File: config.mk
export PLATFORM = ihp-sg13g2
export DESIGN_NAME = deserializer_100k
export DESIGN_NICKNAME = d
export VERILOG_FILES = /design/src/rtl/deser_pkg.sv /design/src/rtl/deserializer_100k.sv
export SDC_FILE = /design/constraint.sdc
export NUM_CORES = 1
export LEC_CHECK = 0
export ABC_AREA = 1
export BUFFER_PORTS_ARGS = -buffer_cell sg13g2_buf_2
export CORE_AREA = 18 18 82 85
export DETAILED_ROUTE_END_ITERATION = 10
export DIE_AREA = 0 0 100 103
export MAX_ROUTING_LAYER = Metal4
export PLACE_DENSITY_LB_ADDON = 0.05
export RECOVER_POWER = 25
export SLEW_MARGIN = 20
export SYNTH_ARGS = -nofsm -noshare
export SYNTH_HDL_FRONTEND = slang
export SYNTH_SLANG_ARGS = --single-unit
File: constraint.sdc
create_clock -name clk_100KHz -period 1.1 [get_ports clk_100KHz]
set_input_delay 0.11 -clock clk_100KHz [delete_from_list [all_inputs] [get_ports clk_100KHz]]
set_output_delay 0.11 -clock clk_100KHz [all_outputs]
set_load 0.02 [all_outputs]
File: src/rtl/deser_pkg.sv
// Shared types and constants for the 100 kHz serial-to-parallel stage.
package deser_pkg;

  typedef enum logic {
    COLLECT = 1'b0,
    HOLD    = 1'b1
  } state_e;

  localparam int unsigned DEFAULT_WIDTH = 8;
  localparam int unsigned DEFAULT_CNT_W = $clog2(DEFAULT_WIDTH + 1);

endpackage

File: src/rtl/deserializer_100k.sv
// Assembles qualified serial bits into WIDTH-bit words and holds each word
// until the consumer acknowledges it, backpressuring the source meanwhile.
module deserializer_100k
  import deser_pkg::*;
#(
  parameter int unsigned WIDTH     = DEFAULT_WIDTH,
  parameter bit          MSB_FIRST = 1'b1
) (
  input  logic             clk_100KHz,
  input  logic             reset,
  input  logic             data_in,
  input  logic             write_in,
  input  logic             ack_in,
  output logic [WIDTH-1:0] data_out,
  output logic             data_ready,
  output logic             status_out
);

  localparam int unsigned CNT_W = $clog2(WIDTH + 1);

  state_e             state_q, state_d;
  logic [CNT_W-1:0]   cnt_q, cnt_d;
  logic [WIDTH-1:0]   shift_q, shift_d;
  logic [WIDTH-1:0]   data_q, data_d;
  logic               ready_q, ready_d;
  logic               status_q, status_d;
  logic [WIDTH-1:0]   shifted;

  // Next-state and output logic
  always_comb begin
    state_d  = state_q;
    cnt_d    = cnt_q;
    shift_d  = shift_q;
    data_d   = data_q;
    ready_d  = ready_q;
    status_d = status_q;
    shifted  = MSB_FIRST ? {shift_q[WIDTH-2:0], data_in}
                         : {data_in, shift_q[WIDTH-1:1]};

    case (state_q)
      COLLECT: begin
        if (write_in) begin
          shift_d = shifted;
          if (cnt_q == CNT_W'(WIDTH - 1)) begin
            data_d   = shifted;
            ready_d  = 1'b1;
            status_d = 1'b1;
            cnt_d    = '0;
            state_d  = HOLD;
          end else begin
            cnt_d = cnt_q + CNT_W'(1);
          end
        end
      end
      HOLD: begin
        // Writes here are a source protocol error and are dropped.
        if (ack_in) begin
          ready_d  = 1'b0;
          status_d = 1'b0;
          state_d  = COLLECT;
        end
      end
      default: state_d = COLLECT;
    endcase
  end

  // State register with synchronous reset
  always_ff @(posedge clk_100KHz) begin
    if (reset) begin
      state_q  <= COLLECT;
      cnt_q    <= '0;
      shift_q  <= '0;
      data_q   <= '0;
      ready_q  <= 1'b0;
      status_q <= 1'b0;
    end else begin
      state_q  <= state_d;
      cnt_q    <= cnt_d;
      shift_q  <= shift_d;
      data_q   <= data_d;
      ready_q  <= ready_d;
      status_q <= status_d;
    end
  end

  assign data_out   = data_q;
  assign data_ready = ready_q;
  assign status_out = status_q;

endmodule

==> results of run 1 <==
flip-flops by register name, indices dropped and copies added (netlist names):
signal,flops
status_out,1
shift_q,7
state_q,1
cnt_q,4
data_out,8
layout make-up:
| cell class | count | area [µm²] | area share [%] |
|---|---|---|---|
| clock buffers | 5 | 45.36 | 2.168 |
| clock inverters | 3 | 16.33 | 0.7806 |
| inverters | 13 | 76.20 | 3.643 |
| multi-input cells | 66 | 613.3 | 29.31 |
| flip-flops and latches | 21 | 1029 | 49.18 |
| tie cells | 21 | 152.4 | 7.285 |
| repair buffers | 20 | 159.7 | 7.632 |
cells in the mapped netlist (all sizes together):
master and count:
tiehi 1, nor2 6, dfrbpq 21, a21oi 8, o21ai 7, nand2 11
a22oi 1, buf 4, nand3 8, nor2b 10, nor3 6, inv 13
nand2b 9
how the worst max path moves through the flow:
| stage | endpoint | slack, ns | cells after the start |
|---|---|---|---|
| floorplan | data_out[0]$_SDFFE_PP0P_ | 0.26 | 4 |
| global placement | data_out[4]$_SDFFE_PP0P_ | 0.18 | 6 |
| detailed placement | data_out[4]$_SDFFE_PP0P_ | 0.16 | 6 |
| CTS | data_out[1]$_SDFFE_PP0P_ | 0.12 | 6 |
| global route | data_out[2]$_SDFFE_PP0P_ | 0.02 | 6 |
| finish | data_out[2]$_SDFFE_PP0P_ | 0.11 | 6 |
metal layers:
metal	share of wire [%]	track usage (%)	up-vias
Metal1	-	-	414
Metal5	0	-	-
Metal2	53	8.337	302
Metal3	47	6.777	2
Metal4	0.042	0	0
power by group through the flow:
stage               clock (mW)  combinational, mW  sequential [mW]
finish                   0.271             0.0616             1.05
global route             0.312             0.0716             1.05
CTS                      0.276             0.0612             1.05
detailed placement           0             0.0610             1.07
global placement             0             0.0602             1.07
floorplan                    0             0.0433             1.07
critical path: stages (launching register included):
cell and delay, ns:
dfrbpq_1 0.21, nand2_1 0.09, nor2b_1 0.17, nand2_2 0.09
buf_1 0.15, nand2b_1 0.07, nor2b_2 0.10
kinds of logic (layout without fill, tap and decap cells):
kind of cell / after synthesis / count (layout) / share of synthesized area (%)
AO/OA/AOI/OAI: 16 / 16 / 8.366
buffers and inverters: 17 / 41 / 6.095
AND/OR/NAND/NOR: 50 / 50 / 26.55
flip-flops: 21 / 21 / 58.58
other: 1 / 21 / 0.4132
through the flow:
| step | cells | util [%] | setup WS, ns | hold slack [ns] |
|---|---|---|---|---|
| after global placement | 141 | 50.18 | 0.1813 | 0.2776 |
| after CTS | 149 | 51.69 | 0.1164 | 0.06785 |
| after detailed placement | 141 | 50.18 | 0.1604 | 0.2820 |
| after global routing | 149 | 51.38 | 0.01742 | 0.05600 |
| final | 149 | 51.38 | 0.1135 | 0.06563 |
| after floorplan | 125 | - | 0.2638 | 0.1627 |
==> impl_metrics.toml, run 1 <==
[synthesis]
synthTopCellsByArea = "dfrbpq_1 59%, nor2b_2 5.8%, nand2b_1 4.6%"
syn-mean-instance-area_um2 = 16.73
yosysWarnings = 1
synth_seq_cells = 21
ys_types = 19
yosysTopAreaCell = "dfrbpq_1"
netlist.area_leader.share_pct = 58.58
synthesis.area_um2 = 1756
synth_seq_area_share_pct = 58.58
synth_cells = 105

[layout]
fillers = 263
fin_area_um2 = 2092
syn_to_final_growth_pct = 19.11
layout-drive-gt1-share_pct = 16.78
final_cell_mix = "21 x dfrbpq_1, 21 x tiehi, 15 x inv_1"
nets = 153
insertedDiodeCount = 0

[cts]
clkSlewWorstSetupHoldPaths_ns = 0.07
post_cts_resize_count = 0
h-tree-depth = 2
numCtsBuffers = 5
clk_path_buf_depth = 2
cts_tree = "done"
cts_hold_buf = 0
cts_setup_buffers = 0
clock-sinks = 21
cts_root_buffer = "buf_2"
clk_latency_ns = 0.21

[sta]
drv_fanout = 0
maxSlewViolCount = 0
hold_viol = 0
finClkSkew_ns = 0.01013
worst_pin_slew_ns = 0.1780
relSlewSlack_pct = 92.90
setup_violations = 0
fin_crit_sh_pct = 89.68
tns_ns = 0
finalCriticalPeriod_ns = 0.9865
fmax_mhz = 1014
grt_setup_unrepaired = "false"

[global_routing]
grt_use_total_pct = 5.172
grt_pass1_wl_um = 4010
antenna_found_initial = 0
grt_overflow = 0
grt_max_degree = 9
first_global_vias = 770

[route]
dr.pass1.iters = 3
wl_metal4_um = 1
via_count = 718
dr.first_iter.drc_count = 39
wl_metal3_um = 1123
routedWlPerCell_um = 16.07
finalWirelength_um = 2394
metal2_length_um = 1268
via_per_inst = 4.819
antenna_left = 0
drcViolationCount = 0

[setup_path]
r2r_start = "cnt_q[0]$_SDFFE_PP0P_"
worstSetupPathType = "reg2reg"
rr_worst_depth = 6
rrSetupSlack_ns = 0.11
worstPathMaxFanout = 8
arrival_ns = 1.07
cp_data_required_time_ns = 1.18
worstSetupStartpointType = "register"
crit_path_end_kind = "register"
critPathLaunch = "cnt_q[0]$_SDFFE_PP0P_"
regToRegEndpoint = "data_out[2]$_SDFFE_PP0P_"

[power]
p_leak_nw = 126.1
clockPowerShare_pct = 19.5
switching_power_mw = 0.2198
sequentialPowerShare_pct = 76.0
vdd_ir_drop_max_mv = 6.649
combPwrFrac_pct = 4.4
finalPower_mw = 1.387
internal_power_mw = 1.167
pwr_density_cell_nw_per_um2 = 663.0
swShare_pct = 15.85

[placement]
place_congestion = 0.5333
hpwlAfterDp_um = 1785
placedInstanceArea_um2 = 2043
io_buffers = 14

[min_path]
holdPathStages = 2
holdPathEnd = "state_q$_SDFF_PP0_"
hp-class = "in2reg"
worst_hold_startpoint = "reset"

[floorplanning]
fp.dieH_um = 103
fp.coreArea_um2 = 4072
rows = 17
die-area_um2 = 10300
tapCellCount = 0
boundaryPins = 15
die_w_um = 100
start_util_pct = 43.14

[run_status]
status = "finished, final reports clean"

[job]
maxCapViolations = 0
(Power assumes the default switching activity.)
==> run 2: changes to the inputs <==
- clock period: 1.1 -> 1 ns (I/O delays scaled with it)
==> run 2 against run 1 <==
  * Maximum frequency increased by 13%
  * Highest routed layer unchanged
  * Final area rose by 0.35%
  * Utilization rose by 0.18 points
  * Routed wire length grew 2.0%
  * Global-route usage up 0.14 points
  * Die area did not move
  * Critical path depth unchanged
  * Power increased by 8.9%
  * Clock skew is 0.0062 ns lower
  * Setup slack better by 0.016 ns
  * Final cell count stayed put
==> impl_metrics.toml, run 2 (synthesized netlist as in run 1, its figures left out) <==
[sta]
tns_ns = 0
worst_pin_slew_ns = 0.1473
setup_violations = 0
drv_fanout = 0
whs_ns = 0.06980
relSlewSlack_pct = 94.13
fin_crit_sh_pct = 87.09
grt_setup_unrepaired = "false"
maxSlewViolCount = 0
hold_viol = 0
finalCriticalPeriod_ns = 0.8709
finClkSkew_ns = 0.003978
fmax_mhz = 1148

[layout]
final_cell_mix = "21 x dfrbpq_1, 21 x tiehi, 15 x inv_1, 15 x buf_2"
insertedDiodeCount = 0
layout-drive-gt1-share_pct = 18.79
largest_reg_flops = 8
nets = 153
utilization_pct = 51.56
fin_area_um2 = 2099
syn_to_final_growth_pct = 19.52

[global_routing]
grt_overflow = 0
grt_pass1_wl_um = 4240
first_global_vias = 768
grt_use_total_pct = 5.314
grt_max_degree = 9
antenna_found_initial = 0

[floorplanning]
rows = 17
fp.dieH_um = 103
die-area_um2 = 10300
start_util_pct = 43.14
fp.coreArea_um2 = 4072
boundaryPins = 15
die_w_um = 100
tapCellCount = 0

[route]
finalWirelength_um = 2443
via_per_inst = 4.745
dr.pass1.iters = 4
via_count = 707
drcViolationCount = 0
dr.first_iter.drc_count = 53
routedWlPerCell_um = 16.40
antenna_left = 0

[power]
p_leak_nw = 126.7
switching_power_mw = 0.2255
pwr_density_cell_nw_per_um2 = 719.6
vdd_ir_drop_max_mv = 8.141
sequentialPowerShare_pct = 76.9
combPwrFrac_pct = 4.5
clockPowerShare_pct = 18.6
internal_power_mw = 1.285
swShare_pct = 14.93

[cts]
numCtsBuffers = 5
cts_setup_buffers = 0
h-tree-depth = 2
cts_tree = "done"
clock-sinks = 21
clkSlewWorstSetupHoldPaths_ns = 0.06
cts_root_buffer = "buf_2"
clk_latency_ns = 0.19
clk_path_buf_depth = 2

[setup_path]
r2r_start = "cnt_q[0]$_SDFFE_PP0P_"
regToRegEndpoint = "data_out[2]$_SDFFE_PP0P_"
worstSetupStartpointType = "register"
rrSetupSlack_ns = 0.13
arrival_ns = 0.95
critPathCapture = "data_out[2]$_SDFFE_PP0P_"
cp_data_required_time_ns = 1.08
crit_path_end_kind = "register"
worstSetupPathType = "reg2reg"
worstPathMaxFanout = 8
rr_worst_depth = 6
critPathLaunch = "cnt_q[0]$_SDFFE_PP0P_"

[run_status]
status = "finished, final reports clean"

[min_path]
worst_hold_startpoint = "reset"
hp-class = "in2reg"

[placement]
placedInstanceArea_um2 = 2045
io_buffers = 14
hpwlAfterDp_um = 1921
place_congestion = 0.5333

[job]
maxCapViolations = 0
-- run 2: how the worst min path moves through the flow --
stage,to,slack [ns],cells past startpoint
4_1_cts,cnt_q[3]$_SDFFE_PP0P_,0.06,2
6_report,state_q$_SDFF_PP0_,0.07,2
2_1_floorplan,state_q$_SDFF_PP0_,0.15,1
5_1_grt,cnt_q[3]$_SDFFE_PP0P_,0.04,2
3_5_place_dp,state_q$_SDFF_PP0_,0.27,2
3_3_place_gp,state_q$_SDFF_PP0_,0.28,2
-- run 2: critical path: stages (launching register included) --
cell and delay [ns]:
dfrbpq_1 0.21, nand2_1 0.10, nor2b_2 0.10, nand2_2 0.07, buf_2 0.12, nand2b_1 0.05
nor2b_2 0.10
-- run 2: stage by stage --
stage / total power, mW / cells / worst slack, ns
2_1_floorplan: 1.228 / 125 / 0.1638
3_3_place_gp: 1.247 / 141 / 0.1092
3_5_place_dp: 1.249 / 141 / 0.08168
4_1_cts: 1.523 / 149 / 0.04790
5_1_grt: 1.576 / 149 / 0.02299
6_report: 1.511 / 149 / 0.1291
-- run 2: layout make-up --
cell class / instances / area (µm²)
inverters: 13 / 76.20
clock buffers: 5 / 45.36
flip-flops and latches: 21 / 1029
clock inverters: 3 / 16.33
fillers: 251 / 1972
multi-input cells: 66 / 616.9
tie cells: 21 / 152.4
repair buffers: 20 / 163.3
-- run 2: power groups by stage --
stage                     clock network (mW)  logic [mW]  registers, mW
after floorplan                            0      0.0477           1.18
final                                  0.281      0.0682           1.16
after global routing                   0.337      0.0804           1.16
after detailed placement                   0      0.0677           1.18
after global placement                     0      0.0665           1.18
after CTS                              0.295      0.0679           1.16
-- run 2: timing repair --
action / in CTS / in global routing
setup endpoints to repair: 0 / 8
gates resized for setup: 0 / 2
hold buffers: 0 / 0
-- run 2: metal layers --
| layer | GRT usage (%) | wire (µm) |
|---|---|---|
| Metal5 | - | 0 |
| Metal4 | 0 | 11 |
| Metal3 | 6.004 | 1052 |
| Metal2 | 9.765 | 1379 |
